### src/rtl/controlador_entrada_autenticacao_pkg.sv
// Shared types and constants for the credential-entry controller.
// The optional inactivity timeout is enabled with AUTENTICACAO_TIMEOUT_EN.
package pkg_autenticacao;

  // Width of the comparator verdict {AUT3,AUT2,AUT1}.
  localparam int AUT_W = 3;

  // Default number of code bits, matching the 6-input comparator.
  localparam int CODE_BITS_DEF = 6;

  typedef enum logic [2:0] {
    ST_IDLE    = 3'd0,
    ST_COLLECT = 3'd1,
    ST_PRESENT = 3'd2,
    ST_EVAL    = 3'd3,
    ST_GRANT   = 3'd4,
    ST_DENY    = 3'd5,
    ST_LOCKOUT = 3'd6
  } estado_t;

  // Bits needed to hold values 0..max_val; never less than one bit.
  function automatic int cnt_w(input int max_val);
    return (max_val < 1) ? 1 : $clog2(max_val + 1);
  endfunction

  // Largest of three interval lengths, used to size the shared timer.
  function automatic int max3(input int a, input int b, input int c);
    int m;
    m = (a > b) ? a : b;
    return (m > c) ? m : c;
  endfunction

endpackage

### src/rtl/controlador_entrada_autenticacao_temporizador.sv
// Loadable down-counter with a done flag. It is shared by the grant hold,
// the lockout hold and the optional inter-bit timeout, because those
// intervals never overlap in time.
module temporizador_autenticacao #(
  parameter int W = 5
) (
  input  logic         clk,
  input  logic         rst,
  input  logic         load_i,
  input  logic [W-1:0] load_val_i,
  input  logic         en_i,
  output logic         done_o
);

  logic [W-1:0] cnt_q;
  logic [W-1:0] cnt_d;

  // A load wins over counting; counting stops at zero so the counter never wraps.
  always_comb begin
    cnt_d = cnt_q;
    if (load_i) begin
      cnt_d = load_val_i;
    end else if (en_i && (cnt_q != '0)) begin
      cnt_d = cnt_q - 1'b1;
    end
  end

  // Counter register.
  always_ff @(posedge clk) begin
    if (rst) begin
      cnt_q <= '0;
    end else begin
      cnt_q <= cnt_d;
    end
  end

  // Done in the last cycle of the interval. A value of N loaded on entry
  // therefore gives exactly N cycles in the owning state.
  assign done_o = (cnt_q == W'(1));

endmodule

### src/rtl/controlador_entrada_autenticacao.sv
// Credential-entry controller driving the 6-bit authentication comparator.
// It collects the code serially, presents it in parallel, samples the
// comparator verdict, and grants, denies or locks out.
// Optional inter-bit timeout: define AUTENTICACAO_TIMEOUT_EN.
module controlador_entrada_autenticacao
  import pkg_autenticacao::*;
#(
  parameter int CODE_BITS      = CODE_BITS_DEF,
  parameter int MAX_TRIES      = 3,
  parameter int GRANT_CYCLES   = 4,
  parameter int LOCK_CYCLES    = 16,
  parameter int TIMEOUT_CYCLES = 8
) (
  input  logic                           clk,
  input  logic                           rst,
  input  logic                           BIT_IN,
  input  logic                           BIT_VALID,
  input  logic                           CANCEL,
  output logic [CODE_BITS-1:0]           CODE_OUT,
  output logic                           CODE_VALID,
  input  logic [AUT_W-1:0]               AUT_IN,
  output logic [AUT_W-1:0]               ACCESS,
  output logic                           LOCKED,
  output logic [$clog2(MAX_TRIES+1)-1:0] TRIES,
  output logic                           BUSY
);

  localparam int TRIES_W = $clog2(MAX_TRIES + 1);
  localparam int BCNT_W  = cnt_w(CODE_BITS);
  // The timeout length takes part in sizing even when the timeout is not
  // built; this only matters if it exceeds both hold intervals.
  localparam int TMR_W   = cnt_w(max3(GRANT_CYCLES, LOCK_CYCLES, TIMEOUT_CYCLES));

  estado_t              state_q, state_d;
  logic [CODE_BITS-1:0] code_q, code_d;
  logic [BCNT_W-1:0]    bcnt_q, bcnt_d;
  logic [AUT_W-1:0]     access_q, access_d;
  logic [TRIES_W-1:0]   tries_q, tries_d;
  logic                 locked_q, locked_d;

  logic                 tmr_load;
  logic [TMR_W-1:0]     tmr_val;
  logic                 tmr_en;
  logic                 tmr_done;

  logic [BCNT_W-1:0]    bcnt_inc;
  logic                 last_bit;
  logic [CODE_BITS-1:0] code_shift;

  // Failed-attempt counter saturates at MAX_TRIES instead of wrapping.
  function automatic logic [TRIES_W-1:0] sat_inc(input logic [TRIES_W-1:0] t);
    return (t >= TRIES_W'(MAX_TRIES)) ? t : t + 1'b1;
  endfunction

  // Shift left with the new bit entering the LSB, so the first bit ends as A.
  assign code_shift = (code_q << 1) | CODE_BITS'(BIT_IN);
  assign bcnt_inc   = bcnt_q + 1'b1;
  assign last_bit   = (bcnt_inc == BCNT_W'(CODE_BITS));

  temporizador_autenticacao #(
    .W (TMR_W)
  ) u_tmr (
    .clk        (clk),
    .rst        (rst),
    .load_i     (tmr_load),
    .load_val_i (tmr_val),
    .en_i       (tmr_en),
    .done_o     (tmr_done)
  );

  // State and datapath registers; reset returns everything to idle and clears TRIES.
  always_ff @(posedge clk) begin
    if (rst) begin
      state_q  <= ST_IDLE;
      code_q   <= '0;
      bcnt_q   <= '0;
      access_q <= '0;
      tries_q  <= '0;
      locked_q <= 1'b0;
    end else begin
      state_q  <= state_d;
      code_q   <= code_d;
      bcnt_q   <= bcnt_d;
      access_q <= access_d;
      tries_q  <= tries_d;
      locked_q <= locked_d;
    end
  end

  // Next-state logic; user inputs only matter in IDLE and COLLECT.
  always_comb begin
    state_d = state_q;
    unique case (state_q)
      ST_IDLE: begin
        if (!CANCEL && BIT_VALID) begin
          state_d = (BCNT_W'(CODE_BITS) == BCNT_W'(1)) ? ST_PRESENT : ST_COLLECT;
        end
      end
      ST_COLLECT: begin
        if (CANCEL) begin
          state_d = ST_IDLE;
        end else if (BIT_VALID) begin
          if (last_bit) state_d = ST_PRESENT;
`ifdef AUTENTICACAO_TIMEOUT_EN
        end else if (tmr_done) begin
          state_d = ST_DENY;
`endif
        end
      end
      ST_PRESENT: state_d = ST_EVAL;
      ST_EVAL:    state_d = (AUT_IN != '0) ? ST_GRANT : ST_DENY;
      ST_GRANT:   if (tmr_done) state_d = ST_IDLE;
      ST_DENY:    state_d = (tries_q == TRIES_W'(MAX_TRIES)) ? ST_LOCKOUT : ST_IDLE;
      ST_LOCKOUT: if (tmr_done) state_d = ST_IDLE;
      default:    state_d = ST_IDLE;
    endcase
  end

  // Datapath updates and timer control for each state.
  always_comb begin
    code_d   = code_q;
    bcnt_d   = bcnt_q;
    access_d = access_q;
    tries_d  = tries_q;
    locked_d = locked_q;
    tmr_load = 1'b0;
    tmr_val  = '0;
    tmr_en   = 1'b0;
    unique case (state_q)
      ST_IDLE: begin
        if (CANCEL) begin
          code_d = '0;
          bcnt_d = '0;
        end else if (BIT_VALID) begin
          code_d = code_shift;
          bcnt_d = BCNT_W'(1);
`ifdef AUTENTICACAO_TIMEOUT_EN
          tmr_load = 1'b1;
          tmr_val  = TMR_W'(TIMEOUT_CYCLES);
`endif
        end
      end
      ST_COLLECT: begin
        if (CANCEL) begin
          code_d = '0;
          bcnt_d = '0;
        end else if (BIT_VALID) begin
          code_d = code_shift;
          bcnt_d = bcnt_inc;
`ifdef AUTENTICACAO_TIMEOUT_EN
          // Each strobe restarts the inactivity window.
          tmr_load = 1'b1;
          tmr_val  = TMR_W'(TIMEOUT_CYCLES);
        end else begin
          tmr_en = 1'b1;
          if (tmr_done) begin
            // An abandoned entry counts as a failed attempt.
            code_d  = '0;
            bcnt_d  = '0;
            tries_d = sat_inc(tries_q);
          end
`endif
        end
      end
      ST_PRESENT: begin
        bcnt_d = '0;
      end
      ST_EVAL: begin
        if (AUT_IN != '0) begin
          access_d = AUT_IN;
          tries_d  = '0;
          tmr_load = 1'b1;
          tmr_val  = TMR_W'(GRANT_CYCLES);
        end else begin
          tries_d = sat_inc(tries_q);
        end
      end
      ST_GRANT: begin
        tmr_en = 1'b1;
        if (tmr_done) begin
          access_d = '0;
          code_d   = '0;
        end
      end
      ST_DENY: begin
        if (tries_q == TRIES_W'(MAX_TRIES)) begin
          locked_d = 1'b1;
          tmr_load = 1'b1;
          tmr_val  = TMR_W'(LOCK_CYCLES);
        end else begin
          code_d = '0;
        end
      end
      ST_LOCKOUT: begin
        tmr_en = 1'b1;
        if (tmr_done) begin
          locked_d = 1'b0;
          tries_d  = '0;
        end
      end
      default: begin
        code_d = '0;
        bcnt_d = '0;
      end
    endcase
  end

  // Output decode; CODE_VALID marks the single PRESENT cycle.
  always_comb begin
    CODE_OUT   = code_q;
    CODE_VALID = (state_q == ST_PRESENT);
    ACCESS     = access_q;
    LOCKED     = locked_q;
    TRIES      = tries_q;
    BUSY       = (state_q != ST_IDLE);
  end

endmodule

### config.mk
export PLATFORM = ihp-sg13g2
export DESIGN_NAME = controlador_entrada_autenticacao
export DESIGN_NICKNAME = d
export VERILOG_FILES = /design/src/rtl/controlador_entrada_autenticacao_pkg.sv /design/src/rtl/controlador_entrada_autenticacao_temporizador.sv /design/src/rtl/controlador_entrada_autenticacao.sv
export SDC_FILE = /design/constraint.sdc
export NUM_CORES = 1
export LEC_CHECK = 0
export ABC_CLOCK_PERIOD_IN_PS = 1800
export BUFFER_PORTS_ARGS = -buffer_cell sg13g2_buf_2
export CORE_MARGIN = 24
export CORE_UTILIZATION = 30
export DETAILED_ROUTE_END_ITERATION = 8
export GPL_TIMING_DRIVEN = 0
export PLACE_DENSITY = 0.43
export RECOVER_POWER = 100
export SLEW_MARGIN = 10
export SYNTH_ARGS = -nofsm -noshare
export SYNTH_HDL_FRONTEND = slang
export SYNTH_SLANG_ARGS = --single-unit
### constraint.sdc
create_clock -name clk -period 1.8 [get_ports clk]
set_input_delay 0.27 -clock clk [delete_from_list [all_inputs] [get_ports clk]]
set_output_delay 0.27 -clock clk [all_outputs]
set_load 0.05 [all_outputs]
### ihp-sg13g2_excerpts/config.mk
# Some lines of ihp-sg13g2/config.mk
# The design's config.mk overrides what is set with ?=.
export DONT_USE_CELLS += \
sg13g2_lgcp_1 \
sg13g2_sighold \
sg13g2_slgcp_1 \
sg13g2_dfrbp_2
export IO_PLACER_V ?= Metal2
export IO_PLACER_H ?= Metal3
export MIN_ROUTING_LAYER    ?= Metal2
export MAX_ROUTING_LAYER    ?= Metal5
### ihp-sg13g2_excerpts/tech.lef
# Some lines of ihp-sg13g2/lef/sg13g2_tech.lef
LAYER Metal2
  TYPE ROUTING ;
  DIRECTION VERTICAL ;
  PITCH 0.48 ;
  WIDTH 0.20 ;
END Metal2
LAYER Metal3
  TYPE ROUTING ;
  DIRECTION HORIZONTAL ;
  PITCH 0.42 ;
  WIDTH 0.20 ;
END Metal3
LAYER Metal4
  TYPE ROUTING ;
  DIRECTION VERTICAL ;
  PITCH 0.48 ;
  WIDTH 0.20 ;
END Metal4
LAYER Metal5
  TYPE ROUTING ;
  DIRECTION HORIZONTAL ;
  PITCH 0.42 ;
  WIDTH 0.20 ;
END Metal5
# Some lines of ihp-sg13g2/lef/sg13g2_stdcell.lef
SITE CoreSite
  CLASS CORE ;
  SIZE 0.48 BY 3.78 ;
END CoreSite
### ihp-sg13g2_excerpts/setRC.tcl
# Some lines of ihp-sg13g2/setRC.tcl
# Resistance in kohm and capacitance in pF, per um of wire. Final timing uses extracted values instead.
set_layer_rc -layer Metal2 -resistance 2.53519E-03 -capacitance 1.69121E-04
set_layer_rc -layer Metal3 -resistance 1.54329E-03 -capacitance 1.82832E-04
set_layer_rc -layer Metal4 -resistance 6.31424E-04 -capacitance 1.66454E-04
set_layer_rc -layer Metal5 -resistance 6.84051E-04 -capacitance 8.57431E-05
set_wire_rc -signal -resistance 2.07259E-03 -capacitance 1.73072E-04
set_wire_rc -clock -resistance 2.48603E-03 -capacitance 1.44812E-04
### ihp-sg13g2_excerpts/cells.lib
/* An excerpt, not the whole library; the values are those that the flow read. Cells: for some kinds
   of gate, the type with the most total area after synthesis (run 1). Some cells of the worst setup
   path after synthesis (run 1) are included. Delay tables are given for some arcs of that path, cut
   to the rows and columns near its slews and loads. Where several tables fit an arc's edges, the
   slowest sets its delay; tables that set no delay on this path are left out. The other tables are
   samples, cut to their first index points. Everything else is left out. */
/* ihp-sg13g2/lib/sg13g2_stdcell_typ_1p20V_25C.lib */
library (sg13g2_stdcell_typ_1p20V_25C) {
  delay_model : table_lookup;
  capacitive_load_unit (1,pf);
  leakage_power_unit : "1pW";
  time_unit : "1ns";
  voltage_unit : "1V";
  input_threshold_pct_fall : 50;
  input_threshold_pct_rise : 50;
  nom_temperature : 25;
  nom_voltage : 1.2;
  output_threshold_pct_fall : 50;
  output_threshold_pct_rise : 50;
  slew_lower_threshold_pct_fall : 20;
  slew_lower_threshold_pct_rise : 20;
  slew_upper_threshold_pct_fall : 80;
  slew_upper_threshold_pct_rise : 80;
  operating_conditions (sg13g2_stdcell_typ_1p20V_25C) {
    process : 1;
    temperature : 25;
    voltage : 1.2;
  }
  lu_table_template (TIMING_DELAY_7x7ds1) {
    variable_1 : input_net_transition;
    variable_2 : total_output_net_capacitance;
  }
  power_lut_template (passive_POWER_7x1ds1) {
    variable_1 : input_transition_time;
  }
  cell (sg13g2_a21oi_1) {
    area : 9.072;
    cell_leakage_power : 114.477;
    pin (Y) {
      direction : "output";
      function : "!((A1*A2)+B1)";
      max_capacitance : 0.3;
    }
    pin (A1) {
      direction : "input";
      capacitance : 0.00301392;
      rise_capacitance : 0.00298592;
      fall_capacitance : 0.00304192;
    }
    pin (A2) {
      direction : "input";
      capacitance : 0.00304949;
      rise_capacitance : 0.00309582;
      fall_capacitance : 0.00300316;
    }
    pin (B1) {
      direction : "input";
      capacitance : 0.00287829;
      rise_capacitance : 0.0029488;
      fall_capacitance : 0.00280779;
    }
  }
  cell (sg13g2_a221oi_1) {
    area : 14.5152;
    pin (Y) {
      direction : "output";
      function : "!((A1*A2)+(B1*B2)+C1)";
      max_capacitance : 0.3;
      timing () {
        related_pin : "C1";
        timing_sense : negative_unate;
        timing_type : combinational;
        when : "(!A1 * !A2 * B1 * !B2)";
        cell_fall (TIMING_DELAY_7x7ds1) {
          index_1 ("0.0186, 0.0966, 0.174");
          index_2 ("0.001, 0.0234");
          values ( \
            "0.0251661, 0.0766591", \
            "0.0502462, 0.123242", \
            "0.0637931, 0.158347" \
          );
        }
      }
    }
    pin (A1) {
      direction : "input";
      capacitance : 0.00296655;
      rise_capacitance : 0.00294125;
      fall_capacitance : 0.00299185;
    }
    pin (A2) {
      direction : "input";
      capacitance : 0.00300247;
      rise_capacitance : 0.00305076;
      fall_capacitance : 0.00295419;
    }
    pin (B1) {
      direction : "input";
      capacitance : 0.00292453;
      rise_capacitance : 0.00291621;
      fall_capacitance : 0.00293285;
    }
    pin (B2) {
      direction : "input";
      capacitance : 0.00302059;
      rise_capacitance : 0.00308525;
      fall_capacitance : 0.00295594;
    }
    pin (C1) {
      direction : "input";
      capacitance : 0.0028559;
      rise_capacitance : 0.00293337;
      fall_capacitance : 0.00277843;
    }
  }
  cell (sg13g2_buf_4) {
    area : 14.5152;
    pin (X) {
      direction : "output";
      function : "A";
      max_capacitance : 1.2;
      timing () {
        related_pin : "A";
        timing_sense : positive_unate;
        timing_type : combinational;
        cell_fall (TIMING_DELAY_7x7ds1) {
          index_1 ("0.0186, 0.0966, 0.174");
          index_2 ("0.001, 0.0936");
          values ( \
            "0.0624446, 0.126646", \
            "0.0998451, 0.165055", \
            "0.124525, 0.191821" \
          );
        }
      }
    }
    pin (A) {
      direction : "input";
      capacitance : 0.00370215;
      rise_capacitance : 0.0038592;
      fall_capacitance : 0.00354511;
    }
  }
  cell (sg13g2_dfrbpq_1) {
    area : 48.9888;
    cell_leakage_power : 510.516;
    pin (Q) {
      direction : "output";
      function : "IQ";
      max_capacitance : 0.3;
      timing () {
        related_pin : "CLK";
        timing_sense : non_unate;
        timing_type : rising_edge;
        cell_rise (TIMING_DELAY_7x7ds1) {
          index_1 ("0.0186, 0.0966, 0.174");
          index_2 ("0.039, 0.0648, 0.108");
          values ( \
            "0.264872, 0.336742, 0.456284", \
            "0.303134, 0.374646, 0.494267", \
            "0.328671, 0.400172, 0.519756" \
          );
        }
      }
    }
    pin (CLK) {
      direction : "input";
      capacitance : 0.00276968;
      rise_capacitance : 0.00296935;
      fall_capacitance : 0.00253673;
      internal_power () {
        rise_power (passive_POWER_7x1ds1) {
          index_1 ("0.0186, 0.0966, 0.174");
          values ( \
            "0.0110468, 0.0106605, 0.0106869" \
          );
        }
      }
    }
    pin (D) {
      direction : "input";
      capacitance : 0.00141962;
      rise_capacitance : 0.00140953;
      fall_capacitance : 0.00142972;
    }
    pin (RESET_B) {
      direction : "input";
      capacitance : 0.00508666;
      rise_capacitance : 0.00509659;
      fall_capacitance : 0.00507838;
    }
    ff (IQ,IQN) {
      clear : "RESET_B'";
      clocked_on : "CLK";
      next_state : "D";
    }
  }
  cell (sg13g2_mux2_1) {
    area : 18.144;
    cell_leakage_power : 246.339;
    pin (X) {
      direction : "output";
      function : "(!S*A0)+(S*A1)";
      max_capacitance : 0.3;
      timing () {
        related_pin : "S";
        timing_sense : negative_unate;
        timing_type : combinational;
        when : "(A0 * !A1)";
        cell_rise (TIMING_DELAY_7x7ds1) {
          index_1 ("0.0186, 0.0966");
          index_2 ("0.001, 0.0234");
          values ( \
            "0.115562, 0.184804", \
            "0.148863, 0.218209" \
          );
        }
      }
    }
    pin (A0) {
      direction : "input";
      capacitance : 0.00278055;
      rise_capacitance : 0.00282301;
      fall_capacitance : 0.00273808;
    }
    pin (A1) {
      direction : "input";
      capacitance : 0.00288461;
      rise_capacitance : 0.0029269;
      fall_capacitance : 0.00284232;
    }
    pin (S) {
      direction : "input";
      capacitance : 0.00505031;
      rise_capacitance : 0.00509659;
      fall_capacitance : 0.00500403;
    }
  }
  cell (sg13g2_nor2b_1) {
    area : 9.072;
    pin (Y) {
      direction : "output";
      function : "!(A+!B_N)";
      max_capacitance : 0.3;
      timing () {
        related_pin : "B_N";
        timing_sense : positive_unate;
        timing_type : combinational;
        cell_rise (TIMING_DELAY_7x7ds1) {
          index_1 ("0.0966, 0.174, 0.3294");
          index_2 ("0.001, 0.0234");
          values ( \
            "0.105429, 0.236985", \
            "0.126989, 0.258726", \
            "0.15766, 0.290193" \
          );
        }
      }
    }
    pin (A) {
      direction : "input";
      capacitance : 0.00292348;
      rise_capacitance : 0.00299738;
      fall_capacitance : 0.00284958;
    }
    pin (B_N) {
      direction : "input";
      capacitance : 0.00226593;
      rise_capacitance : 0.00229613;
      fall_capacitance : 0.00223574;
    }
  }
  cell (sg13g2_nor3_1) {
    area : 9.072;
    cell_leakage_power : 95.0841;
    pin (Y) {
      direction : "output";
      function : "!(A+B+C)";
      max_capacitance : 0.3;
    }
    pin (A) {
      direction : "input";
      capacitance : 0.00301098;
      rise_capacitance : 0.00297013;
      fall_capacitance : 0.00305182;
    }
    pin (B) {
      direction : "input";
      capacitance : 0.00302226;
      rise_capacitance : 0.00301265;
      fall_capacitance : 0.00303188;
    }
    pin (C) {
      direction : "input";
      capacitance : 0.00289876;
      rise_capacitance : 0.00297618;
      fall_capacitance : 0.00282134;
    }
  }
}
---- Yosys cells after proc, flatten, opt, wreduce, memory -nomap -nowiden ----
Index checks and enable logic that the tools add are counted.
word-level totals
  bits in registers ....................... 23
  word-level logic and storage cells ...... 92
  output and inout port bits .............. 14
cells by class
  reductions and logical operators ........ 21
  add/subtract/negate cells ............... 3
  equality and inequality tests ........... 21
  bitwise gates (word level) .............. 3
  mux-type cells .......................... 36
  order comparisons ....................... 1
operator list
  operator                                                               count
  3-bit two-way mux                                                      12
  6-bit two-way mux                                                      4
  6-bit case mux with 4 select lines                                     1
  3-bit case mux with 6 select lines                                     1
  5-bit two-way mux                                                      3
  3-bit equality test, second input constant                             4
  2-bit != test, second input constant                                   6
  3-bit != test, second input constant                                   4
  3-bit AND reduction                                                    4
  5-bit case mux with 2 select lines                                     1
  3-bit case mux with 3 select lines                                     1
  4-bit AND reduction                                                    2
  2-bit nonzero test                                                     4
  3-bit by 2-bit equality test with 1-bit output, second input constant  2
  1-bit two-way mux                                                      6
  2-bit two-way mux                                                      3
  6-bit by 1-bit OR with 6-bit output                                    1
  3-bit case mux with 2 select lines                                     1
  3-bit nonzero test                                                     2
  5-bit by 1-bit equality test with 1-bit output, second input constant  1
  5-bit nonzero test                                                     1
  5-bit by 1-bit subtractor with 5-bit output, second input constant     1
  1-bit case mux with 2 select lines                                     2
  2-bit case mux with 2 select lines                                     1
  other kinds (14)                                                       17

---- Longest topological paths before layout ----
Gate-level depths: netlist (run 1).
  depth in word-level cells ............... 6
  gate-level depth with buffers ........... 6

---- Hierarchy ----
From an unflattened synthesis (run 1), not the netlist that was laid out.
second synthesis, totals
  cells, all modules ...................... 175
  area total of the unflattened synthesis .. 2,632.7 µm²
by module, submodules not included
  module                            times used  cells an instance  area an instance (µm²)  sequential area each (µm²)
  controlador_entrada_autenticacao  1           136                2,059.3                 881.8
  temporizador_autenticacao         1           39                 573.4                   244.9

---- Worst setup path before layout (run 1) ----
OpenSTA, ideal clock, no wires.
  path kind ............................... register to register
  start ................................... reg tries_q[0], in the netlist TRIES[0]
  end ..................................... reg code_q[0], in the netlist CODE_OUT[0]
  period minus slack after synthesis ...... 1,090 ps
  setup slack ............................. 710 ps
  arrival ................................. 972 ps
  buffers on the path ..................... 1
  stages on the path, launching flop included .. 6
  setup time .............................. 118 ps
  cells stage by stage .................... dfrbpq_1 > nor2b_1 > and4_2 > a221oi_1 > buf_4 > mux2_1
on the way
  longest elaborated chain between the ends .. 3
RTL lines
  what                           RTL line                                 source
  from (decl)                    controlador_entrada_autenticacao.sv:38   logic [TRIES_W-1:0] tries_q, tries_d;
  from (signal assigned)         controlador_entrada_autenticacao.sv:85   tries_q <= tries_d;
  2-bit equality test            controlador_entrada_autenticacao.sv:186  if (tries_q == TRIES_W'(MAX_TRIES)) begin
  2-bit != test (no line)        n/a
  4-bit AND reduction (no line)  n/a
  to (signal assigned)           controlador_entrada_autenticacao.sv:82   code_q <= code_d;
  to (decl)                      controlador_entrada_autenticacao.sv:35   logic [CODE_BITS-1:0] code_q, code_d;
Every way passes these cells.
A chain may end at the register's enable or synchronous reset.

---- Worst setup path after layout (run 1) ----
  start ................................... reg state_q[0]
  end ..................................... out CODE_VALID
on the way
  longest elaborated chain between the ends .. 1
RTL lines
  what                                            RTL line                                 source
  from (decl)                                     controlador_entrada_autenticacao.sv:34   estado_t state_q, state_d;
  from (signal assigned)                          controlador_entrada_autenticacao.sv:81   state_q <= state_d;
  3-bit by 2-bit equality test with 1-bit output  controlador_entrada_autenticacao.sv:211  CODE_VALID = (state_q == ST_PRESENT);
  to (decl)                                       controlador_entrada_autenticacao.sv:20   output logic CODE_VALID,
Every way passes these cells.

---- Cells and area after synthesis (run 1), for the excerpt's cell types ----
cells by type
  library cell      count  area (µm²)
  dfrbpq_1          23     1,126.7
  mux2_1            12     217.7
  a21oi_1           11     99.8
  nor3_1            11     99.8
  nor2b_1           10     90.7
  buf_4             6      87.1
  a221oi_1          3      43.5
  other types (21)  79     731.1
  all cells         155    2,496.5

---- Cell delays on the worst setup path before layout (run 1) ----
OpenSTA, ideal clock, no wires.
launch
  path kind ............................... register to register
  launch clock arrival .................... 0.0000 ns
arcs
  library cell  arc     edge in and out  input slew (ns)  fanout  load capacitance (pF)  cell delay (ns)  arrival at the output (ns)
  dfrbpq_1      CLK->Q  rise->rise       0.0000           5       0.0606                 0.3159           0.3159
  nor2b_1       B_N->Y  rise->rise       0.2520           2       0.0057                 0.1700           0.4859
  and4_2        D->X    rise->rise       0.0683           3       0.0094                 0.2044           0.6903
  a221oi_1      C1->Y   rise->fall       0.0607           1       0.0036                 0.0459           0.7361
  buf_4         A->X    fall->fall       0.0758           6       0.0300                 0.1102           0.8464
  mux2_1        S->X    fall->rise       0.0391           1       0.0014                 0.1256           0.9720
at the end point
  arrival ................................. 0.9720 ns
  data required time ...................... 1.6822 ns
  setup slack ............................. 0.7102 ns

==> results of run 1 <==
[synthesized netlist by cell type (2+ instances only)]
cell / n
nor2b_1: 10
nand2b_1: 8
nand2_1: 6
dfrbpq_1: 23
a221oi_1: 3
a21o_1: 4
a22oi_1: 2
buf_4: 6
o21ai_1: 8
and2_1: 9
mux2_1: 12
or2_1: 2
nand3_1: 5
nand4_1: 3
a21oi_1: 11
nor2_1: 12
nand3b_1: 4
nor3_1: 11
inv_1: 7
[placed cells by master, fill, tap and decap left out, types with 9 or more instances in the layout]
cell and instances:
and2_1 9, nor2b_1 11, nor3_1 11, mux2_1 12
tiehi 23, nor2_1 12, buf_1 23, a21oi_1 11
dfrbpq_1 23
[worst min-delay path: stages]
cell and delay [ns]:
buf_4 0.07, nor3_1 0.04, o21ai_1 0.04, o21ai_1 0.04
[sequential cells by signal, summed over array words and instances, names as in the netlist]
signal and flops:
LOCKED 1, u_tmr.cnt_q 5, TRIES 2, ACCESS 3
CODE_OUT 6, bcnt_q 3, state_q 3
[power groups by stage]
| stage | Clock, W | Combinational [W] | Sequential [W] |
|---|---|---|---|
| 2_1_floorplan | 0 | 0.000134 | 0.000731 |
| 3_3_place_gp | 0 | 0.000182 | 0.000726 |
| 3_5_place_dp | 0 | 0.000185 | 0.000727 |
| 4_1_cts | 0.000235 | 0.000186 | 0.000717 |
| 5_1_grt | 0.000256 | 0.000195 | 0.000717 |
| 6_report | 0.000222 | 0.000177 | 0.000718 |
[kinds of logic after synthesis]
group,count (synthesis)
compound gates,28
buf+inv,15
flops,23
mux,12
other cells,1
simple gates,76
[how the worst min path moves through the flow]
stage	from	endpoint	slack (ns)	cells past startpoint
finish	rst	bcnt_q[2]	0.30	4
global placement	ACCESS[0]	ACCESS[0]	0.30	1
floorplan	bcnt_q[2]	bcnt_q[2]	0.29	2
detailed placement	ACCESS[0]	ACCESS[0]	0.30	1
global route	AUT_IN[2]	ACCESS[2]	0.29	3
CTS	rst	bcnt_q[2]	0.29	4
[metal layers]
| layer | wire, um | share of wire | up-vias | global-route usage |
|---|---|---|---|---|
| Metal2 | 2576 | 0.54 | 543 | 0.09283 |
| Metal4 | 73 | 0.015 | 0 | 0 |
| Metal5 | 0 | 0 | - | 0 |
| Metal3 | 2096 | 0.44 | 18 | 0.05586 |
| Metal1 | - | - | 643 | - |
[stage by stage]
stage	total power, W	hold slack [ns]
floorplan	0.0008650	0.2928
detailed placement	0.0009117	0.3042
global placement	0.0009082	0.2985
global route	0.001169	0.2911
finish	0.001117	0.2975
CTS	0.001137	0.2888
[final cells by class]
type,instances,area [um2]
Clock inverter,1,5.443
Fill cell,525,5020
Multi-Input combinational cell,116,1212
Timing Repair Buffer,26,199.6
Buffer,7,79.83
Clock buffer,5,72.58
Tie cell,23,166.9
Inverter,8,45.36
Sequential cell,23,1127
==> results.tsv, run 1 <==
metric	value	unit
status	completed	
cp.required	1.53	ns
ys_warn_count	1	
internal_power	0.0008856	W
ios	22	
cts_sinks	23	
drive_gt1_frac	0.08134	
rsz0062_at_grt	no	
hpwl	3807	um
netSwitchingPower	0.0002307	W
grt_pass1_wl	7761	um
synth_comb_area_leader	simple AND/OR/NAND/NOR gates	
cp-end-kind	output pin	
cts-hold-fix-buffers	0	
critical_path_buf_inv_count	4	
syn_area_per_cell	16.11	um2
crit_family	buffers and inverters	
placed_cell_area	2881	um2
worstMarginPinSlew	0.4213	ns
cts_setup_buffers	0	
synth-xor-area-share	0	
finalCritPeriodShare	0.7786	
cellPowerDensity	383.9	nW/um2
power.leakage	320.7	nW
synthMuxAreaShare	0.08721	
tritoncts	done	
fin_cells	209	
final_util	0.3668	
pre_cts_slack	0.4898	ns
ant_nets	0	
r2r_slack	0.46	ns
grt_overflow	0	
fmaxAchievable	713.5	MHz
endpoint	CODE_VALID	
cp_max_fo	8	
critPathLaunchType	register	
netlist_area	2497	um2
setup_tns	0	ns
drc_errors	0	
seq_area_frac_synth	0.4513	
synthCells	155	
place_inst	203	
fp-row-count	23	
grt_max_degree	9	
crit_cells	6	
synth_area_leaders	dfrbpq_1 (45%), mux2_1 (8.7%), a21oi_1 (4.0%)	
start_util	0.3149	
cp.arrival	1.13	ns
worstSetupPathType	reg2out	
diodes	0	
drt_first_pass_iters	4	
grt_usage	0.03610	
drt_iter0_markers	39	
yosys.area_share.simple	0.2842	
drt_wl_total	4746	um
route.vias.total	1204	
path_common_cell	buf_1	
hold_violations	0	
vias_per_cell	5.761	
die-area	19380	um2
switching_share	0.2066	
r2r-end	CODE_OUT[5]	
fin_crit	1.401	ns
die_h	139.2	um
post_drt_wl_per_cell	22.71	um
synth-seq-cells	23	
setup_viol	0	
insertion_delay	0.19	ns
synth_top_cell_area_share	0.4513	
drv_slew	0	
cp_slowest_cell	buf_1	
seq_power_share	0.643	
antenna_found_initial	0	
synth_flop_cell	dfrbpq_1	
grt_pass1_vias	1267	
yosysTopAreaCell	dfrbpq_1	
final_nets	218	
die_w	139.2	um
stdcell_area	2908	um2
synth-compound-area-share	0.1155	
reg2regPathDepth	7	
cts-buffers-inserted	5	
clkPwrFrac	0.199	
fin_skew	0.004023	ns
port_buffers	20	
maxSlewHeadroom	0.8320	
clkTransAtPathRegs	0.05	ns
drv_cap	0	
startpoint	state_q[0]	
core	7929	um2
cts_max_path_buffers	2	
cts-resized-gates	0	
hp-class	in2reg	
postLayoutSetupSlackWorst	0.3985	ns
drv_fanout	0	
timing.rr.start	state_q[1]	
n_tap_cell	0	
synth_cell_type_count	28	
combPwrFrac	0.159	
clockRootBuffer	buf_4	
ir_worst_vdd	0.002180	V
gp_congestion	0.4659	
cp_slowest_stage_delay	0.22	ns
area_growth	16.50	%
htreeDepth	2	
worstPathCellList	buf_4 -> buf_1 -> inv_1 -> nand2_1 -> nor2_1 -> buf_1	
No activity file was read; power rests on OpenSTA's default activity.
==> run 2, diff against run 1 <==
ABC_AREA = 1   (was unset)
ABC_CLOCK_PERIOD_IN_PS = 1100   (was 1800)
PLACE_DENSITY = 0.45   (was 0.43)
clock period = 1.1 ns   (was 1.8 ns; I/O delays follow)
==> run 2 against run 1 <==
Net effect: global-route usage fell by 0.10 points; non-clock buffer count increased by 6; setup slack worse by 0.33 ns; combinational power rose to 6.8 times the previous value; largest power group unchanged.
==> results.tsv, run 2 <==
metric	value	unit	change
seq_area_frac_synth	0.4364		was 0.4513
cp.arrival	1.11	ns	was 1.13 ns
drive_gt1_frac	0.1483		was 0.08134
fp-row-count	23		unchanged
status	completed		unchanged
synth_cell_type_count	26		was 28
grt_pass1_vias	1340		was 1267
die-area	19820	um2	was 19380 um2
critPathLaunchType	register		unchanged
final_cell_mix	nand2_1 (43), nor2_1 (35), nand3_1 (25), buf_1 (25), tiehi (23)		was dfrbpq_1 (23), tiehi (23), buf_1 (23)
grt_usage	0.03509		was 0.03610
drt_iter0_markers	33		was 39
route.vias.total	1302		was 1204
drt_wl_total	4938	um	was 4746 um
antenna_found_initial	0		unchanged
cts_max_path_buffers	2		unchanged
fin_skew	0.005207	ns	was 0.004023 ns
final_nets	272		was 218
worstSetupPathType	reg2reg		was reg2out
port_buffers	21		was 20
fmaxAchievable	967.3	MHz	
cellPowerDensity	971.5	nW/um2	was 383.9 nW/um2
grt_overflow	0		unchanged
die_h	140.8	um	was 139.2 um
grt_pass1_wl	7682	um	was 7761 um
maxSlewHeadroom	0.8874		was 0.8320
synth.most_common_cell	nand2_1		was dfrbpq_1
timing.hold.ws	0.1191	ns	was 0.2975 ns
cp_max_fo	8		unchanged
setup_viol	0		unchanged
grt_max_degree	9		unchanged
n_tap_cell	0		unchanged
power.leakage	310.4	nW	was 320.7 nW
worstMarginPinSlew	0.2822	ns	was 0.4213 ns
htreeDepth	2		unchanged
finalCritPeriodShare	0.9398		
yosysTopAreaCell	dfrbpq_1		unchanged
drt_first_pass_iters	4		unchanged
clkTransAtPathRegs	0.05	ns	about the same
core	8054	um2	was 7929 um2
fin_cells	263		was 209
layout.cells.most_common	nand2_1		
syn_area_per_cell	12.97	um2	was 16.11 um2
ir_worst_vdd	0.007358	V	was 0.002180 V
clockRootBuffer	buf_4		unchanged
synth_top_cell_area_share	0.4364		was 0.4513
tritoncts	done		unchanged
start_util	0.3206		was 0.3149
synth_area_leaders	dfrbpq_1 (44%), nand2_1 (12%), nor2_1 (11%)		was dfrbpq_1 (45%), mux2_1 (8.7%), a21oi_1 (4.0%)
cts_sinks	23		unchanged
cp.required	1.18	ns	was 1.53 ns
synth_flop_cell	dfrbpq_1		unchanged
insertion_delay	0.19	ns	about the same
synthCells	199		was 155
netlist_top_cells_count	nand2_1 (44), nor2_1 (40), nand3_1 (25)		was dfrbpq_1 (23), mux2_1 (12), nor2_1 (12)
total_power	0.003055	W	was 0.001117 W
area_growth	21.79	%	was 16.50%
vias_per_cell	4.951		was 5.761
fin_crit	1.034	ns	
ys_warn_count	1		unchanged
die_w	140.8	um	was 139.2 um
drv_slew	0		unchanged
largest_reg_flops	6		unchanged
synth-seq-cells	23		unchanged
drv_fanout	0		unchanged
hpwl	3902	um	was 3807 um
drc_errors	0		unchanged
netlist_area	2582	um2	was 2497 um2
ant_nets	0		unchanged
drv_cap	0		unchanged
place_inst	245		was 203
gp_congestion	0.4742		was 0.4659
cp-end-kind	register		was output pin
cts-hold-fix-buffers	0		unchanged
ios	22		unchanged
hp-class	in2reg		unchanged
rsz0062_at_grt	yes		was no
cts-buffers-inserted	5		unchanged
diodes	0		unchanged
post_drt_wl_per_cell	18.78	um	was 22.71 um
hold_violations	0		unchanged
## run 2: changes by cell type after synthesis, sizes merged, moves of 7 or more
cell,delta
and2,-8
inv,+13
mux2,-12
nand2,+41
nand3,+20
nor2,+32
nor3,-7
## run 2: cell families (layout without fill, tap and decap cells)
group | count (synthesis) | after routing | synth area share
compound gates | 18 | 18 | 0.06669
buf+inv | 24 | 66 | 0.06958
other cells | 1 | 23 | 0.002811
xor+xnor | 3 | 3 | 0.01687
simple gates | 130 | 130 | 0.4076
flops | 23 | 23 | 0.4364
## run 2: cell type report
class	instances	area, um2
clock inverters	1	5.443
inverters	21	134.3
plain buffers	3	45.36
clock buffers	5	72.58
repair buffers	36	297.6
fillers	564	4910
flip-flops and latches	23	1132
tie cells	23	166.9
multi-input cells	151	1290
## run 2: worst paths after layout
path	startpoint	to	slack [ns]	cells after the start
setup / recovery	state_q[1]	ACCESS[1]	0.07	9
hold / removal	rst	u_tmr.cnt_q[2]	0.12	2
setup reg to reg	state_q[1]	ACCESS[1]	0.07	9
hold reg to reg	CODE_OUT[5]	CODE_OUT[5]	0.31	2
## run 2: where the power goes
group	total (W)	switching [W]	internal (W)
registers	0.00148	0.0000948	0.00139
logic	0.00121	0.000773	0.000437
clock network	0.000363	0.000192	0.000171
## run 2: critical path, cell delays in order, from the launching register on
cell,delay (ns)
dfrbpq_1,0.19
buf_8,0.08
buf_8,0.08
nand2_1,0.05
nor2_1,0.13
nand2_2,0.09
inv_1,0.07
a21oi_1,0.08
a22oi_1,0.11
nor2_1,0.04
## run 2: what timing repair did
action / 4_1_cts / 5_1_grt
setup buffers: 2 / 10
endpoints found under the hold margin: 0 / 0
pin swaps: 3 / 6
gates resized for setup: 6 / 9
setup endpoints to repair: 23 / 21
## run 2: metal layers
layer   vias up  global-route usage  wire length (um)
Metal3        4             0.06052              2238
Metal1      763                   -                 -
Metal5        -                   0                 0
Metal2      535             0.08205              2659
Metal4        0                   0                40
## run 2: metrics by stage
step	setup slack (ns)	instance area, um2	setup TNS (ns)	util
2_1_floorplan	0.04028	2742	0	-
3_3_place_gp	-0.06326	2932	-0.3362	0.3640
3_5_place_dp	-0.1646	2954	-1.763	0.3667
4_1_cts	-0.01003	3072	-0.01003	0.3814
5_1_grt	-0.01896	3144	-0.1151	0.3904
6_report	0.06621	3144	0	0.3904
==> run 3, diff against run 2 <==
CORE_MARGIN = unset   (was 24)
==> run 3 against run 2 <==
Net effect: final cell count is the same; clock power grew 2%; sequential power is essentially flat; hold slack gained 0.0062 ns; largest cell class unchanged; setup slack gained 0.0035 ns; non-clock buffer count is the same.
==> results.tsv, run 3 (same netlist as run 2, synthesis figures left out) <==
metric	value	unit	change
drv_cap	0		unchanged
status	completed		unchanged
drt_iter0_markers	60		was 33
worstHoldStart	rst		unchanged
worstMarginPinSlew	0.2197	ns	was 0.2822 ns
setup_tns	0	ns	unchanged
cp.arrival	1.11	ns	about the same
clockRootBuffer	buf_4		unchanged
pre_cts_slack	-0.1553	ns	was -0.1646 ns
cp.required	1.18	ns	about the same
n_tap_cell	0		unchanged
postLayoutSetupSlackWorst	0.06968	ns	was 0.06621 ns
htreeDepth	2		unchanged
power.leakage	329.5	nW	was 310.4 nW
multiInputGateArea	1305	um2	was 1290 um2
holdPathStages	2		unchanged
r2r-end	CODE_OUT[2]		was ACCESS[1]
hp-class	in2reg		unchanged
drv_fanout	0		unchanged
final_nets	272		unchanged
cts-buffers-inserted	5		unchanged
grt_overflow	0		unchanged
vias_per_cell	5.114		was 4.951
final_cell_mix	nand2_1 (43), nor2_1 (38), nand3_1 (25), buf_1 (25), tiehi (23)		was nand2_1 (43), nor2_1 (35), nand3_1 (25), buf_1 (25), tiehi (23)
place_inst	245		unchanged
fp-row-count	24		was 23
r2r_slack	0.07	ns	about the same
diodes	0		unchanged
post_drt_wl_per_cell	18.57	um	was 18.78 um
fin_cells	263		unchanged
drc_errors	0		unchanged
cp-end-kind	register		unchanged
antenna_found_initial	0		unchanged
port_buffers	21		unchanged
tritoncts	done		unchanged
drt_first_pass_iters	3		was 4
largest_reg_flops	6		unchanged
die_w	127.8	um	was 140.8 um
grt_pass1_vias	1391		was 1340
cts-hold-fix-buffers	0		unchanged
insertion_delay	0.20	ns	was 0.19 ns
grt_pass1_wl	7761	um	was 7682 um
route.vias.total	1345		was 1302
ant_nets	0		unchanged
worstSetupPathType	reg2reg		unchanged
cellPowerDensity	984.1	nW/um2	was 971.5 nW/um2
grt_usage	0.04305		was 0.03509
drt_wl_total	4883	um	was 4938 um
setup_viol	0		unchanged
cts_max_path_buffers	2		unchanged
timing.rr.start	state_q[1]		unchanged
clkTransAtPathRegs	0.05	ns	about the same
fin_skew	0.006064	ns	was 0.005207 ns
layout.area.seq	1132	um2	unchanged
critPathLaunchType	register		unchanged
die_h	127.8	um	was 140.8 um
area_growth	22.77	%	was 21.79%
fmaxAchievable	970.6	MHz	was 967.3 MHz
reg2regPathDepth	10		was 9
grt_max_degree	9		unchanged
gp_congestion	0.4779		was 0.4742
ios	22		unchanged
ir_worst_vdd	0.007564	V	was 0.007358 V
cp_max_fo	8		unchanged
cts_sinks	23		unchanged
hold_violations	0		unchanged
nFillCells	576		was 564
die-area	16330	um2	was 19820 um2
start_util	0.3088		was 0.3206
finalCritPeriodShare	0.9367		was 0.9398
layout.cells.most_common	nand2_1		unchanged
maxSlewHeadroom	0.9124		was 0.8874
fin_crit	1.030	ns	was 1.034 ns
min_to	u_tmr.cnt_q[2]		unchanged
core	8361	um2	was 8054 um2
total_power	0.003120	W	was 0.003055 W
drive_gt1_frac	0.1521		was 0.1483
hpwl	3807	um	was 3902 um
drv_slew	0		unchanged
[run 3: cell types whose count changed in the layout (fill, tap and decap cells not counted)]
cell,delta
buf_2,-2
nor2_1,+3
a21oi_2,+2
nor3_2,+2
nor3_1,-2
buf_4,+2
a21oi_1,-2
nor2_2,-3
[run 3: what timing repair did]
item / in CTS / in global routing
setup buffers: 3 / 9
cloned: 0 / 0
pin swaps: 3 / 9
setup endpoints to repair: 22 / 20
resized for setup: 6 / 9
[run 3: worst max-delay path, cell delays in order, from the launching register on]
cell and delay (ns):
dfrbpq_1 0.19, buf_8 0.08, buf_8 0.08, nor2_2 0.09, nand3_1 0.13, nand2_1 0.07, nor2_2 0.05, and2_1 0.07
buf_4 0.09, nor2_1 0.06, nor2_1 0.04
[run 3: power by group]
group	internal (W)	total [W]	switching, W
Combinational	0.000473	0.00127	0.000797
Sequential	0.00139	0.00148	0.0000938
Clock	0.000171	0.000369	0.000198
[run 3: how the worst max path moves through the flow]
stage	startpoint	endpoint	slack, ns	cells after the start
3_3_place_gp	state_q[2]	CODE_OUT[0]	-0.05	9
3_5_place_dp	state_q[1]	CODE_OUT[0]	-0.16	10
2_1_floorplan	TRIES[0]	CODE_OUT[0]	0.04	9
6_report	state_q[1]	CODE_OUT[2]	0.07	10
5_1_grt	state_q[1]	bcnt_q[1]	-0.0003	9
4_1_cts	u_tmr.cnt_q[0]	CODE_OUT[0]	-0.008	8
[run 3: through the flow]
| stage | util | area, um2 | hold WS, ns |
|---|---|---|---|
| after floorplan | - | 2742 | 0.2177 |
| after global placement | 0.3507 | 2932 | 0.2981 |
| after detailed placement | 0.3533 | 2954 | 0.3013 |
| after global routing | 0.3791 | 3170 | 0.1187 |
| after CTS | 0.3683 | 3079 | 0.1079 |
| final | 0.3791 | 3170 | 0.1253 |
[run 3: metal layers]
metal,up-vias,global-route usage,wire length [um]
Metal1,759,-,-
Metal2,578,0.09600,2501
Metal3,8,0.07716,2329
Metal4,0,0.0008834,52
Metal5,-,0,0
[run 3: area by class of cell]
cell class / instances / share of cell area
plain buffers: 3 / 0.01431
clock buffers: 5 / 0.02290
clock inverters: 1 / 0.001717
inverters: 21 / 0.04236
multi-input cells: 151 / 0.4116
flip-flops and latches: 23 / 0.3572
tie cells: 23 / 0.05266
repair buffers: 36 / 0.09731
